`config.mk`:
```
export PLATFORM = asap7
export DESIGN_NAME = shot_controller_flat
export DESIGN_NICKNAME = d
export VERILOG_FILES = /design/src/rtl/shot_controller_pkg.sv /design/src/rtl/shot_controller_if.sv /design/src/rtl/shot_controller_key_edge_detect.sv /design/src/rtl/shot_controller.sv /design/src/flat_wrapper.sv
export SDC_FILE = /design/constraint.sdc
export NUM_CORES = 1
export LEC_CHECK = 0
export BUFFER_PORTS_ARGS = -buffer_cell BUFx2_ASAP7_75t_R
export CAP_MARGIN = 20
export CORE_AREA = 1.5 1.5 10.4 11.5
export CORNER = BC
export CTS_BUF_LIST = BUFx8_ASAP7_75t_R BUFx16f_ASAP7_75t_R
export CTS_CLUSTER_SIZE = 8
export DETAILED_ROUTE_END_ITERATION = 8
export DIE_AREA = 0 0 11.9 13
export PLACE_DENSITY = 0.85
export SYNTH_ARGS = -nofsm -noshare
export SYNTH_HDL_FRONTEND = slang
export SYNTH_SLANG_ARGS = --single-unit
```
`constraint.sdc`:
```
# times in ps, capacitances in fF
create_clock -name clk -period 670 [get_ports clk]
set_input_delay 100.5 -clock clk [delete_from_list [all_inputs] [get_ports clk]]
set_output_delay 100.5 -clock clk [all_outputs]
set_load 10 [all_outputs]
```
`src/rtl/shot_controller_pkg.sv`:
```
// Shared game definitions: shot FSM states and default timing/power constants,
// so the power-bar renderer and the shot controller agree on MAX_POWER.
package shot_controller_pkg;

   typedef enum logic [2:0] {
      IDLE,
      CHARGE,
      FIRE,
      FLIGHT,
      SWITCH
   } shot_state_t;

   localparam int unsigned POWER_W           = 8;
   localparam int unsigned DEF_STEP_INTERVAL = 1_234_177;
   localparam int unsigned DEF_MAX_POWER     = 128;
   localparam int unsigned DEF_COOLDOWN      = 65_000_000;

endpackage

```
`src/rtl/shot_controller_if.sv`:
```
// Player keys, projectile/halt inputs and shot outputs between the game and the shot controller.
interface shot_controller_if;
   import shot_controller_pkg::*;

   logic               space_p1;
   logic               space_p2;
   logic               projectile_done;
   logic               halt;
   logic               active_player;
   logic               bar_on;
   logic [POWER_W-1:0] charge_level;
   logic               fire;
   logic [POWER_W-1:0] shot_power;
   logic               busy;

   modport master (
      output space_p1, space_p2, projectile_done, halt,
      input  active_player, bar_on, charge_level, fire, shot_power, busy
   );

   modport slave (
      input  space_p1, space_p2, projectile_done, halt,
      output active_player, bar_on, charge_level, fire, shot_power, busy
   );

endinterface

```
`src/rtl/shot_controller_key_edge_detect.sv`:
```
// Registered key copy with rising-edge output; load replaces the copy on a turn change.
module key_edge_detect (
   input  logic clk,
   input  logic rst,
   input  logic key,
   input  logic load,
   input  logic load_value,
   output logic rise
);

   logic key_q;

   always_ff @(posedge clk) begin
      if (rst) begin
         key_q <= 1'b0;
      end else if (load) begin
         key_q <= load_value;
      end else begin
         key_q <= key;
      end
   end

   assign rise = key & ~key_q;

endmodule

```
`src/rtl/shot_controller.sv`:
```
// Turn-based shot controller: charge while the active player's key is held,
// fire on release, wait for the projectile, then hand the turn over after a cooldown.
module shot_controller
   import shot_controller_pkg::*;
#(
   parameter int unsigned STEP_INTERVAL = DEF_STEP_INTERVAL,
   parameter int unsigned MAX_POWER     = DEF_MAX_POWER,
   parameter int unsigned COOLDOWN      = DEF_COOLDOWN
) (
   input logic            clk,
   input logic            rst,
   shot_controller_if.slave bus
);

   localparam int unsigned        STEP_W    = $clog2(STEP_INTERVAL + 2);
   localparam int unsigned        COOL_W    = $clog2(COOLDOWN + 2);
   localparam logic [STEP_W-1:0]  STEP_LAST = STEP_W'(STEP_INTERVAL);
   localparam logic [COOL_W-1:0]  COOL_LAST = COOL_W'(COOLDOWN - 1);
   localparam logic [POWER_W-1:0] POWER_MAX = POWER_W'(MAX_POWER);

   shot_state_t        state, state_nxt;
   logic [STEP_W-1:0]  step, step_nxt;
   logic [COOL_W-1:0]  cool, cool_nxt;
   logic [POWER_W-1:0] charge, charge_nxt;
   logic [POWER_W-1:0] power, power_nxt;
   logic               player, player_nxt;
   logic               fire_q, bar_q, busy_q;
   logic               key, other_key, rise, load;

   assign key       = player ? bus.space_p2 : bus.space_p1;
   assign other_key = player ? bus.space_p1 : bus.space_p2;

   // On the turn toggle the edge register takes the incoming player's key,
   // so a key already held by that player does not count as a press.
   key_edge_detect u_key (
      .clk        (clk),
      .rst        (rst),
      .key        (key),
      .load       (load),
      .load_value (other_key),
      .rise       (rise)
   );

   always_comb begin
      state_nxt  = state;
      step_nxt   = step;
      cool_nxt   = cool;
      charge_nxt = charge;
      power_nxt  = power;
      player_nxt = player;
      load       = 1'b0;
      if (bus.halt) begin
         state_nxt  = IDLE;
         step_nxt   = '0;
         cool_nxt   = '0;
         charge_nxt = '0;
      end else begin
         case (state)
            IDLE: begin
               if (rise) begin
                  state_nxt  = CHARGE;
                  step_nxt   = '0;
                  charge_nxt = '0;
               end
            end
            CHARGE: begin
               if (!key) begin
                  step_nxt   = '0;
                  charge_nxt = '0;
                  if (charge != '0) begin
                     state_nxt = FIRE;
                     power_nxt = charge;
                  end else begin
                     state_nxt = IDLE;
                  end
               end else if (charge < POWER_MAX) begin
                  if (step == STEP_LAST) begin
                     step_nxt   = '0;
                     charge_nxt = charge + 1'b1;
                  end else begin
                     step_nxt = step + 1'b1;
                  end
               end
            end
            FIRE: state_nxt = FLIGHT;
            FLIGHT: begin
               if (bus.projectile_done) begin
                  state_nxt  = SWITCH;
                  player_nxt = ~player;
                  cool_nxt   = '0;
                  load       = 1'b1;
               end
            end
            SWITCH: begin
               if (cool == COOL_LAST) begin
                  state_nxt = IDLE;
                  cool_nxt  = '0;
               end else begin
                  cool_nxt = cool + 1'b1;
               end
            end
            default: state_nxt = IDLE;
         endcase
      end
   end

   always_ff @(posedge clk) begin
      if (rst) begin
         state  <= IDLE;
         step   <= '0;
         cool   <= '0;
         charge <= '0;
         power  <= '0;
         player <= 1'b0;
         fire_q <= 1'b0;
         bar_q  <= 1'b0;
         busy_q <= 1'b0;
      end else begin
         state  <= state_nxt;
         step   <= step_nxt;
         cool   <= cool_nxt;
         charge <= charge_nxt;
         power  <= power_nxt;
         player <= player_nxt;
         fire_q <= (state_nxt == FIRE);
         bar_q  <= (state_nxt == CHARGE);
         busy_q <= (state_nxt == FIRE) || (state_nxt == FLIGHT) || (state_nxt == SWITCH);
      end
   end

   assign bus.active_player = player;
   assign bus.bar_on        = bar_q;
   assign bus.charge_level  = charge;
   assign bus.fire          = fire_q;
   assign bus.shot_power    = power;
   assign bus.busy          = busy_q;

endmodule

```
`src/flat_wrapper.sv`:
```
// flat-port wrapper written by rule: the top's interface ports become plain ports
module shot_controller_flat import shot_controller_pkg::*;
#(
   parameter int unsigned STEP_INTERVAL = DEF_STEP_INTERVAL,
   parameter int unsigned MAX_POWER     = DEF_MAX_POWER,
   parameter int unsigned COOLDOWN      = DEF_COOLDOWN
)
  (clk, rst, bus_space_p1, bus_space_p2, bus_projectile_done, bus_halt, bus_active_player, bus_bar_on, bus_charge_level, bus_fire, bus_shot_power, bus_busy);
  shot_controller_if bus_i ();
  input logic clk;
  input logic rst;
  input wire logic [$bits(bus_i.space_p1)-1:0] bus_space_p1;
  input wire logic [$bits(bus_i.space_p2)-1:0] bus_space_p2;
  input wire logic [$bits(bus_i.projectile_done)-1:0] bus_projectile_done;
  input wire logic [$bits(bus_i.halt)-1:0] bus_halt;
  output wire logic [$bits(bus_i.active_player)-1:0] bus_active_player;
  output wire logic [$bits(bus_i.bar_on)-1:0] bus_bar_on;
  output wire logic [$bits(bus_i.charge_level)-1:0] bus_charge_level;
  output wire logic [$bits(bus_i.fire)-1:0] bus_fire;
  output wire logic [$bits(bus_i.shot_power)-1:0] bus_shot_power;
  output wire logic [$bits(bus_i.busy)-1:0] bus_busy;
  assign bus_i.space_p1 = bus_space_p1;
  assign bus_i.space_p2 = bus_space_p2;
  assign bus_i.projectile_done = bus_projectile_done;
  assign bus_i.halt = bus_halt;
  assign bus_active_player = bus_i.active_player;
  assign bus_bar_on = bus_i.bar_on;
  assign bus_charge_level = bus_i.charge_level;
  assign bus_fire = bus_i.fire;
  assign bus_shot_power = bus_i.shot_power;
  assign bus_busy = bus_i.busy;
  shot_controller #(.STEP_INTERVAL(STEP_INTERVAL), .MAX_POWER(MAX_POWER), .COOLDOWN(COOLDOWN)) u_core (.clk(clk), .rst(rst), .bus(bus_i));
endmodule
```
Word level (Yosys, flattened, before mapping)
Cells that the tools add are included.
Word-level totals
  register bits: 71
  input port bits: 6
  output and inout bits: 20
Cells by class
  magnitude comparators: 1
  reduce and logical (&&, ||, !) cells: 12
  multiplexer cells: 26
  equal/unequal tests: 14
  bitwise logic cells: 5
  add/subtract/negate cells: 3
Operator list (count)
  $mux W21: 4
  $mux W26: 2
  $pmux W26 S2: 1
  $pmux W21 S2: 1
  $mux W8: 4
  $add A26 B1 Y26 const B: 1
  $eq A26 B26 Y1 const B: 1
  $add A21 B1 Y21 const B: 1
  $eq A21 B21 Y1 const B: 1
  $pmux W8 S2: 1
  $mux W3: 5
  $pmux W3 S5: 1
  $eq A3 B2 Y1 const B: 4
  $add A8 B1 Y8 const B: 1
  $lt A8 B8 Y1 const B: 1
  $reduce_and A4 Y1: 2
  $reduce_bool A8 Y1: 1
  $eq A3 B1 Y1 const B: 2
  $eq A3 B3 Y1 const B: 2
  $mux W1: 6
  $ne A3 B3 Y1 const B: 2
  $reduce_and A3 Y1: 2
  $not A1 Y1: 4
  $reduce_bool A2 Y1: 2
  8 further kinds: 9

Longest topological paths before layout
Gate-level depths: netlist (run 1).
  word-level depth: 8
  depth in mapped cells: 8
  mapped depth without buffers: 6

Modules after synthesis
A second synthesis (run 1) with hierarchy kept.
Second synthesis, totals
  cell total of the unflattened synthesis: 403
  area total of the unflattened synthesis: 52.882 um^2
By module, submodules not included
  shot_controller: cells each 397, instances 1, sequential area each 20.412 um^2, area an instance 52.124 um^2
  key_edge_detect: cells each 6, instances 1, sequential area each 0.292 um^2, area an instance 0.758 um^2

Worst setup path before layout (run 1)
Ideal clock, no wire load.
  path kind: input -> register
  start point: in bus_space_p1
  end point: reg u_core.step[14]
  setup slack: 404.6 ps
  cell stages on the path: 8
  arrival: 250.1 ps
  buffers on the path: 2
  cells stage by stage: AND2x2 -> AO21x1 -> BUFx3 -> AND2x2 -> NOR3x1 -> AND2x4 -> BUFx3 -> AND3x1
On the way
  longest elaborated chain between the ends: 4
  elaborated cells on any way between the ends: 7
  those cells by class: 2 x eq/ne; 3 x mux; 1 x bitwise; 1 x reduce/logical
RTL lines
  start, declared: RTL line flat_wrapper.sv:12  | input wire logic [$bits(bus_i.space_p1)-1:0] bus_space_p1;
  $mux W1 (*): RTL line shot_controller.sv:30  | assign key = player ? bus.space_p2 : bus.space_p1;
  $and A1 B1 Y1: RTL line shot_controller_key_edge_detect.sv:23  | assign rise = key & ~key_q;
  $ne A2 B1 Y1 (no line)
  $reduce_and A3 Y1 (no line)
  end signal, assigned: RTL line shot_controller.sv:120  | step <= step_nxt;
  end, declared: RTL line shot_controller.sv:22  | logic [STEP_W-1:0] step, step_nxt;
Mark *: on every way between the ends. The rest lies on a longest branch, timed or not.
A chain may end at the register's enable or synchronous reset.

Worst setup path after layout (run 1)
  start point: in bus_space_p1
  end point: reg u_core.step[16]
The elaborated chain is that of the path after synthesis.

==> results by group, run 1 <==
CTS
  – Clk slew on worst S/H paths: 12 ps
  – Clock latency on the worst-skew pair: 40 ps
  – Clock Sinks: 71
  – CTS Buf Count: 9
  – Clock Path Buffers: 2
  – Root buffer cell: BUFx8
  – Postcts setup bufs: 0
  – H-tree depth: 3
  – # resized after CTS: 0
  – Hold Buf Count CTS: 0
  – CTS tree: done

Finish
  – Share of layout cells above drive strength 1: 26.68%
  – Nets: 478
  – Most frequent cells in the layout: 71 x DFFHQNx1, 66 x INVx1, 41 x OR3x1, 36 x AND3x1
  – # fillers: 458
  – Post-route insts no fill: 548
  – Commonest non-fill, non-tap cell in the layout: DFFHQNx1
  – Flip-flop and latch area: 20.70 um^2
  – Ant diodes: 0
  – Multi-input gate area: 30.24 um^2
  – Area grow syn2layout: 9.273%

STA
  – F_max: 3.609 GHz
  – Final min period: 277.1 ps
  – Fin. max-slew vios: 0
  – Worst slew pin tran: 128.1 ps
  – Slew Limit Headroom: 59.97%
  – Endpoints failing hold: 0
  – Final Skew: 2.109 ps
  – Final Cycle Share: 41.35%
  – Final worst slack: 392.9 ps
  – RSZ-0062 raised after global routing: no
  – Total negative slack: 0 ps
  – Final hold slack: 47.01 ps
  – Endpoints failing setup: 0

Routing
  – DRT M2 WL: 404 um
  – Remaining DRCs: 0
  – Pre-antenna DRT Iters: 3
  – DR WL M4: 64 um
  – WL per Instance: 1.730 um
  – Total routed wirelength: 948 um
  – Via density: 7.245
  – Post-route ant nets: 0
  – Vias: 3970
  – 1st-iter DRT viols: 139
  – M3 wire len: 459 um

Yosys
  – Mapped Nets: 458
  – Cell variety after synth: 32
  – Synth warnings: 1
  – Avg Inst Size Synth: 0.1218 um^2
  – Post-synthesis sequential area ratio: 37.62%
  – Flops & latches, synth: 71
  – Post-Syn Area: 55.04 um^2
  – Gate Count Post-Synth: 452

Floorplanning
  – Die H: 13 um
  – Initial Util: 63.94%
  – I/O pin cnt: 26
  – Core Region: 86.08 um^2
  – Full die area: 154.7 um^2
  – Die Width: 11.90 um
  – Num rows: 36

Power
  – Peak VDD IR: 1.646 mV
  – Total power: 0.0003200 W
  – Leakage: 37.93 nW
  – Power Density: 5321 nW/um^2

Outcome
  – Status: finished, final reports clean

Global routing
  – First-pass GRT wire length: 1594 um
  – Vias in the first global route: 3634
  – Total GRT Usage: 7.720%
  – Grt total ovfl: 0
  – Largest net degree at the start of global routing: 21

Hold path
  – Worst hold stages: 1
  – Hold Path Class: reg -> reg
  – Hold-critical path endpoint: u_core.cool[2]
  – HP Start: u_core.cool[2]

Worst setup path
  – R2r setup slk: 416 ps
  – Critical Path RT: 702 ps
  – Cell mode on critical path: AO21x1
  – Crit path buf inv count: 1
  – Reg2reg path depth: 6
  – Critical path's largest stage delay: 57 ps
  – RR Startpoint: u_core.cool[2]
  – WS Path Type: in -> reg
  – Worst r2r dst: u_core.cool[19]
  – CP max FO: 20
  – Crit path max-delay family: compound AO/OA/AOI/OAI gates
  – CP Launch Type: input port
  – Slowest stage cell, crit path: NAND2x1
  – Critical Path Sink Type: register
  – Worst Path Arrival: 309 ps
  – Crit-path cells: BUFx2, AND2x2, AO21x1, AO21x1, NAND2x1, OA31x2, OA21x2

Placement
  – Placement Setup Slack: 348.2 ps
  – Placed cells: 533
  – HPWL after DPL: 673.9 um
  – IO buf count: 25
  – Global placer's final weighted congestion: 0.5359

Flow run
  – Number of max-cap violations: 0
==> cell usage after synthesis, drive strengths merged <==
| cell | n | share of area [%] |
|---|---|---|
| AND2 | 17 | 2.8 |
| AND3 | 36 | 5.7 |
| AND4 | 19 | 3.5 |
| AND5 | 4 | 0.85 |
| AO21 | 26 | 4.2 |
| AO22 | 1 | 0.24 |
| AO31 | 2 | 0.85 |
| AO32 | 1 | 0.21 |
| AOI21 | 6 | 1.3 |
| AOI211 | 2 | 0.64 |
| BUF | 16 | 2.2 |
| DFFHQN | 71 | 38 |
| INV | 66 | 5.2 |
| NAND2 | 20 | 3.2 |
| NOR2 | 24 | 3.8 |
| NOR3 | 3 | 0.87 |
| OA21 | 25 | 4.6 |
| OA211 | 19 | 4.0 |
| OA22 | 1 | 0.26 |
| OA31 | 4 | 1.6 |
| OAI21 | 8 | 1.7 |
| OAI22 | 1 | 0.26 |
| OR2 | 13 | 2.2 |
| OR3 | 41 | 6.5 |
| OR4 | 12 | 2.2 |
| OR5 | 9 | 1.9 |
| XNOR2 | 4 | 1.2 |
| XOR2 | 1 | 0.29 |
==> sequential cells by signal, summed over array words and instances (netlist names) <==
register                  cells
u_core.cool                  26
u_core.step                  21
u_core.bus.charge_level       8
u_core.bus.shot_power         8
u_core.state                  3
u_core.bus.active_player      1
u_core.bus.bar_on             1
u_core.bus.busy               1
u_core.bus.fire               1
u_core.u_key.key_q            1
==> worst max-delay path by stage <==
stage                 start              end  cells past startpoint
6_report       bus_space_p1  u_core.step[16]                      7
2_1_floorplan  bus_space_p1  u_core.step[14]                      8
5_1_grt        bus_space_p1  u_core.step[16]                      7
3_3_place_gp   bus_space_p1  u_core.step[13]                      7
4_1_cts        bus_space_p1  u_core.step[16]                      7
3_5_place_dp   bus_space_p1  u_core.step[16]                      7
==> final cells by class <==
cell class,instances,area share (%)
repair buffers,25,3.030
multi-input cells,299,50.28
clock buffers,11,3.442
clock inverters,4,0.5333
inverters,66,4.800
flip-flops and latches,71,34.42
well taps,72,3.491
==> worst register-to-register path, stage delays in order, from the launching register on <==
cell      delay, ps
DFFHQNx1         46
OR4x1            37
OR4x1            30
OR4x1            34
AND3x1           48
AND5x1           39
OA21x2           17
==> report_power, final <==
group / internal (W) / switching [W]
Sequential: 0.000160 / 0.000000472
Combinational: 0.00000423 / 0.00000759
Clock: 0.0000841 / 0.0000632
Total: 0.000249 / 0.0000713
==> metrics by stage <==
| stage | util [%] | area [um^2] |
|---|---|---|
| floorplan | - | 55.04 |
| global placement | 67.09 | 57.75 |
| detailed placement | 67.09 | 57.75 |
| CTS | 69.87 | 60.14 |
| global route | 69.87 | 60.14 |
| finish | 69.87 | 60.14 |
==> per-layer routing <==
layer	GRT usage [%]	vias to the layer above	part of all wire, %
M1	-	1625	-
M2	18.88	2141	43
M3	14.72	177	48
M4	1.608	27	6.8
M5	2.469	0	2.0
M6	0	0	0
M7	0	-	0
==> logic make-up after synthesis <==
kind of cell | after synthesis | share of synthesized area (%)
XOR/XNOR | 5 | 1.457
flip-flops | 71 | 37.62
AND/OR/NAND/NOR | 198 | 33.64
buffers and inverters | 82 | 7.444
AO/OA/AOI/OAI | 96 | 19.84
(Power assumes the default switching activity.)
==> inputs of run 2 (changes only) <==
Settings changed: ABC_AREA set to 1, CORE_AREA 1.5 1.5 10.4 11.5 to 1.5 1.5 11.4 12.5, DIE_AREA 0 0 11.9 13 to 0 0 12.9 14, PLACE_DENSITY 0.85 to 0.81.
Clock period 670 ps to 260 ps, I/O delays scaled along.
==> run 2 against run 1 <==
Combinational power rose to 4.5 times the previous value. Clock power grew to 2.9 times the previous value. Synthesized cell count is 18% higher. Core utilization fell by 3.1 points. Via count increased by 4.9%. Clock-buffer cell count is 1 higher. Power rose to 2.8 times the previous value. Largest power group is now clock. Clock skew rose by 0.70 ps.
==> results by group, run 2 <==
Outcome
  – Status: finished, final reports clean

Power
  – Leakage: 42.77 nW
  – Total power: 0.0008963 W
  – Peak VDD IR: 4.861 mV
  – Power Density: 12570 nW/um^2

STA
  – Final Skew: 2.813 ps
  – RSZ-0062 raised after global routing: no
  – Endpoints failing setup: 0
  – Fin. max-slew vios: 0
  – Slew Limit Headroom: 66.16%
  – Endpoints failing hold: 0
  – Final worst slack: 30.04 ps
  – Worst slew pin tran: 108.3 ps
  – F_max: 4.349 GHz
  – Final Cycle Share: 88.45%
  – Final min period: 230.0 ps
  – Total negative slack: 0 ps

Placement
  – IO buf count: 25
  – Global placer's final weighted congestion: 0.5151
  – Placed cell areas: 68.54 um^2
  – Placement Setup Slack: 27.97 ps
  – HPWL after DPL: 831.1 um

CTS
  – Postcts setup bufs: 0
  – CTS tree: done
  – Clock Path Buffers: 2
  – Clock Sinks: 71
  – Root buffer cell: BUFx8
  – Hold Buf Count CTS: 0
  – Clock latency on the worst-skew pair: 41 ps
  – Clk slew on worst S/H paths: 12 ps
  – H-tree depth: 3
  – # resized after CTS: 0
  – CTS Buf Count: 9

Worst setup path
  – Worst r2r dst: u_core.bus.charge_level[4]
  – Reg2reg path depth: 10
  – Critical Path Source: u_core.bus.active_player
  – Critical Path Sink Type: register
  – WS Path Type: reg -> reg
  – Worst Path Arrival: 262 ps
  – Critical Path End: u_core.bus.charge_level[4]
  – CP Launch Type: register
  – CP max FO: 8
  – RR Startpoint: u_core.bus.active_player
  – R2r setup slk: 30 ps
  – Critical Path RT: 292 ps

Finish
  – Post-route cell area: 71.30 um^2
  – Multi-input gate area: 39.18 um^2
  – Utilization after layout: 66.80%
  – Largest registers: u_core.cool: 26 flops, u_core.step: 21 flops
  – Max reg flops: 26
  – Commonest non-fill, non-tap cell in the layout: NOR2x1
  – # fillers: 579
  – Flip-flop and latch area: 20.70 um^2
  – Most frequent cells in the layout: 92 x NOR2x1, 80 x INVx1, 71 x NAND2x1, 71 x DFFHQNx1, 31 x AND3x1
  – Nets: 578
  – Ant diodes: 0
  – Top reg by flops: u_core.cool
  – Area grow syn2layout: 10.96%
  – Share of layout cells above drive strength 1: 23.05%

Routing
  – Post-route ant nets: 0
  – Remaining DRCs: 0
  – M3 wire len: 597 um
  – Vias: 4166
  – WL per Instance: 1.623 um
  – Via density: 6.341
  – 1st-iter DRT viols: 91
  – Total routed wirelength: 1066 um
  – Pre-antenna DRT Iters: 3
  – DR WL M4: 60 um
  – DRT M2 WL: 388 um

Global routing
  – Vias in the first global route: 4210
  – First-pass GRT wire length: 1832 um
  – Grt total ovfl: 0
  – Largest net degree at the start of global routing: 19
  – Total GRT Usage: 7.659%

Floorplanning
  – Die H: 14 um
  – Initial Util: 60.20%
  – Full die area: 180.6 um^2
  – I/O pin cnt: 26
  – Num rows: 40
  – Die Width: 12.90 um
  – Core Region: 106.7 um^2

Yosys
  – Top cells by area, synth: DFFHQNx1 32%, NOR2x1 13%, NAND2x1 9.7%, INVx1 5.4%, OAI21x1 4.7%
  – Primary FF master, synth: DFFHQNx1
  – Most common cell in the netlist: NOR2x1
  – Post-Syn Area: 64.25 um^2
  – Avg Inst Size Synth: 0.1201 um^2
  – Async set-reset flop share out of synthesis: 0%
  – Top-area cell type share of the netlist area: 32.22%
  – Flops & latches, synth: 71
  – Commonest cells in the netlist: 92 x NOR2x1, 79 x INVx1, 71 x DFFHQNx1, 71 x NAND2x1, 31 x AND3x1
  – Cell variety after synth: 33
  – Top cell type by total area after synthesis: DFFHQNx1
  – Gate Count Post-Synth: 535
  – Mapped Nets: 541
  – Synth warnings: 1
  – Post-synthesis sequential area ratio: 32.22%

Hold path
  – Hold Path Class: in -> reg
  – HP Start: rst

Flow run
  – Number of max-cap violations: 0
-- run 2: cell count changes in the layout (fill, tap and decap cells not counted), sizes merged, moves of 14 or more --
cell	delta
OA21	-17
NOR2	+70
AO21	-14
AND4	-16
OR3	-40
NAND3	+18
OA211	-15
OAI21	+18
NAND2	+57
INV	+17
AOI21	+14
-- run 2: final cells by class --
type,count,area share (%)
Sequential cell,71,29.04
Timing Repair Buffer,34,3.661
Inverter,83,5.215
Multi-Input combinational cell,373,54.95
Clock buffer,12,3.558
Tap cell,80,3.272
Clock inverter,4,0.3067
-- run 2: power breakdown --
part / switching (W) / internal [W] / leakage [nW]
clock network: 0.000163 / 0.000264 / 2.46
logic: 0.0000372 / 0.0000155 / 28.6
registers: 0.00000200 / 0.000415 / 11.7
-- run 2: worst max-delay path: stages (launching register included) --
cell,delay (ps)
DFFHQNx1,51
INVx4,13
NAND2x2,11
NAND2x2,12
NAND2x1,20
INVx1,22
AOI21x1,19
BUFx3,24
INVx2,17
OR2x2,22
AOI21x1,8
-- run 2: cells by family (layout without fill, tap and decap cells) --
family / count (synthesis) / count (layout) / share of synthesized area, %
and+or+nand+nor: 288 / 288 / 45.36
xor gates and xnor gates: 10 / 10 / 2.496
AOI/OAI and AO/OA: 75 / 75 / 13.12
buffers and inverters: 91 / 133 / 6.807
DFF: 71 / 71 / 32.22
-- run 2: routing by layer --
layer | global-route usage (%) | part of all wire [%] | up-vias
M7 | 0 | 0 | -
M6 | 0 | 0 | 0
M5 | 1.934 | 1.8 | 0
M4 | 2.075 | 5.6 | 29
M3 | 17.62 | 56 | 140
M2 | 15.22 | 36 | 2234
M1 | - | - | 1763
-- run 2: metrics by stage --
stage	hold slack, ps	std cells
6_report	13.49	657
5_1_grt	11.63	657
4_1_cts	11.93	657
3_5_place_dp	37.02	641
3_3_place_gp	36.37	641
2_1_floorplan	35.15	535
-- run 2: worst min-delay path by stage --
stage / to / slack (ps) / cells past startpoint
finish: u_core.bus.active_player / 13 / 2
global route: u_core.bus.active_player / 12 / 2
CTS: u_core.bus.active_player / 12 / 2
detailed placement: u_core.bus.charge_level[4] / 37 / 1
global placement: u_core.bus.charge_level[4] / 36 / 1
floorplan: u_core.bus.charge_level[4] / 35 / 1
==> inputs of run 3 (changes only) <==
Clock period 260 ps to 245 ps, I/O delays scaled along.
==> run 3 against run 2 <==
Setup slack lost 13 ps. Clock-buffer cell count shrank 1. Routed wire length shrank 2.4%. Sequential share of layout area grew 0.089 points. Die area is the same. Non-clock buffer count grew 2. Sequential power grew 6.0%. Combinational power grew 5.9%. Critical path type unchanged. Largest cell class unchanged.
==> results by group, run 3 (same netlist as run 2, synthesis figures left out) <==
STA
  – F_max: 4.378 GHz
  – Final min period: 228.4 ps
  – Final Cycle Share: 93.23%
  – Worst slew pin tran: 76.83 ps
  – Slew Limit Headroom: 75.99%
  – Final hold slack: 12.85 ps
  – Final Skew: 2.811 ps
  – Final worst slack: 16.59 ps
  – Endpoints failing setup: 0
  – RSZ-0062 raised after global routing: no
  – Endpoints failing hold: 0
  – Fin. max-slew vios: 0

Routing
  – Pre-antenna DRT Iters: 2
  – Post-route ant nets: 0
  – DR top layer: M5
  – Vias: 4157
  – M3 wire len: 575 um
  – DRT M2 WL: 381 um
  – WL per Instance: 1.578 um
  – Total routed wirelength: 1040 um
  – 1st-iter DRT viols: 105
  – Remaining DRCs: 0
  – Via density: 6.308
  – DR WL M4: 62 um

CTS
  – Postcts setup bufs: 0
  – CTS tree: done
  – CTS Buf Count: 9
  – Hold Buf Count CTS: 0
  – Clock Sinks: 71
  – H-tree depth: 3
  – Clk slew on worst S/H paths: 12 ps
  – Clock latency on the worst-skew pair: 41 ps
  – Root buffer cell: BUFx8
  – Clock Path Buffers: 2
  – # resized after CTS: 0

Worst setup path
  – Critical Path Source: u_core.state[2]
  – WS Path Type: reg -> reg
  – RR Startpoint: u_core.state[2]
  – CP Launch Type: register
  – CP max FO: 8
  – Critical Path Sink Type: register
  – Critical Path RT: 277 ps
  – R2r setup slk: 17 ps
  – Worst Path Arrival: 260 ps
  – Worst r2r dst: u_core.bus.charge_level[4]
  – Reg2reg path depth: 9

Global routing
  – Largest net degree at the start of global routing: 19
  – First-pass GRT wire length: 1797 um
  – Total GRT Usage: 7.573%
  – Vias in the first global route: 4146
  – Grt total ovfl: 0

Hold path
  – Hold Path Class: in -> reg
  – Worst hold stages: 2
  – Hold-critical path endpoint: u_core.bus.active_player
  – HP Start: rst

Placement
  – Placement Setup Slack: 15.27 ps
  – IO buf count: 25
  – Placed cells: 643
  – HPWL after DPL: 830.3 um
  – Global placer's final weighted congestion: 0.5068

Power
  – Total power: 0.0008992 W
  – Leakage: 42.81 nW
  – Peak VDD IR: 5.659 mV
  – Power Density: 12630 nW/um^2

Floorplanning
  – Initial Util: 60.20%
  – I/O pin cnt: 26
  – Die Width: 12.90 um
  – Num rows: 40
  – Full die area: 180.6 um^2
  – Core Region: 106.7 um^2
  – Die H: 14 um

Finish
  – Nets: 580
  – Largest registers: u_core.cool: 26 flops, u_core.step: 21 flops
  – Share of layout cells above drive strength 1: 24.01%
  – Commonest non-fill, non-tap cell in the layout: NOR2x1
  – Ant diodes: 0
  – Top reg by flops: u_core.cool
  – Most frequent cells in the layout: 92 x NOR2x1, 78 x INVx1, 71 x NAND2x1, 69 x DFFHQNx1, 31 x AND3x1
  – Area grow syn2layout: 10.78%
  – Post-route insts no fill: 659
  – Max reg flops: 26

Flow run
  – Number of max-cap violations: 0

Outcome
  – Status: finished, final reports clean
-- run 3: changes by cell type in the layout (fill, tap and decap cells not counted), sizes merged --
| cell | previous run | this run |
|---|---|---|
| BUF | 46 | 47 |
| INV | 87 | 88 |
-- run 3: final cells by class --
class | count | area [um^2]
Multi-Input combinational cell | 373 | 39.18
Fill cell | 553 | 35.55
Sequential cell | 71 | 20.73
Inverter | 83 | 3.747
Timing Repair Buffer | 36 | 2.785
Tap cell | 80 | 2.333
Clock buffer | 11 | 2.070
Clock inverter | 5 | 0.3353
-- run 3: report_power, final --
part | switching, W | total, W | internal, W
sequential | 0.00000210 | 0.000442 | 0.000440
clock | 0.000172 | 0.000401 | 0.000229
combinational | 0.0000393 | 0.0000558 | 0.0000165
-- run 3: metal layers --
metal / vias to the layer above / global-route usage, %
M1: 1767 / -
M2: 2229 / 14.90
M3: 131 / 17.10
M4: 30 / 2.759
M5: 0 / 1.799
M6: 0 / 0
M7: - / 0
-- run 3: critical path: stages (launching register included) --
cell	delay, ps
DFFHQNx2	53
NAND2x2	14
NOR2x2	14
NAND2x1	23
INVx1	22
AOI21x1	18
BUFx3	24
INVx2	18
OR2x2	22
AOI21x1	8
-- run 3: worst max-delay path by stage --
stage	to	slack, ps	cells past startpoint
2_1_floorplan	u_core.step[6]	-2	9
6_report	u_core.bus.charge_level[4]	17	9
5_1_grt	u_core.step[14]	6	9
3_3_place_gp	u_core.bus.charge_level[4]	20	9
4_1_cts	u_core.step[14]	18	9
3_5_place_dp	u_core.bus.charge_level[4]	15	9
-- run 3: through the flow --
step	setup TNS, ps	utilization, %	area, um^2
final	0	66.69	71.18
after global routing	0	66.69	71.18
after CTS	0	66.69	71.18
after detailed placement	0	64.44	68.77
after global placement	0	64.44	68.77
after floorplan	-21.58	-	64.31
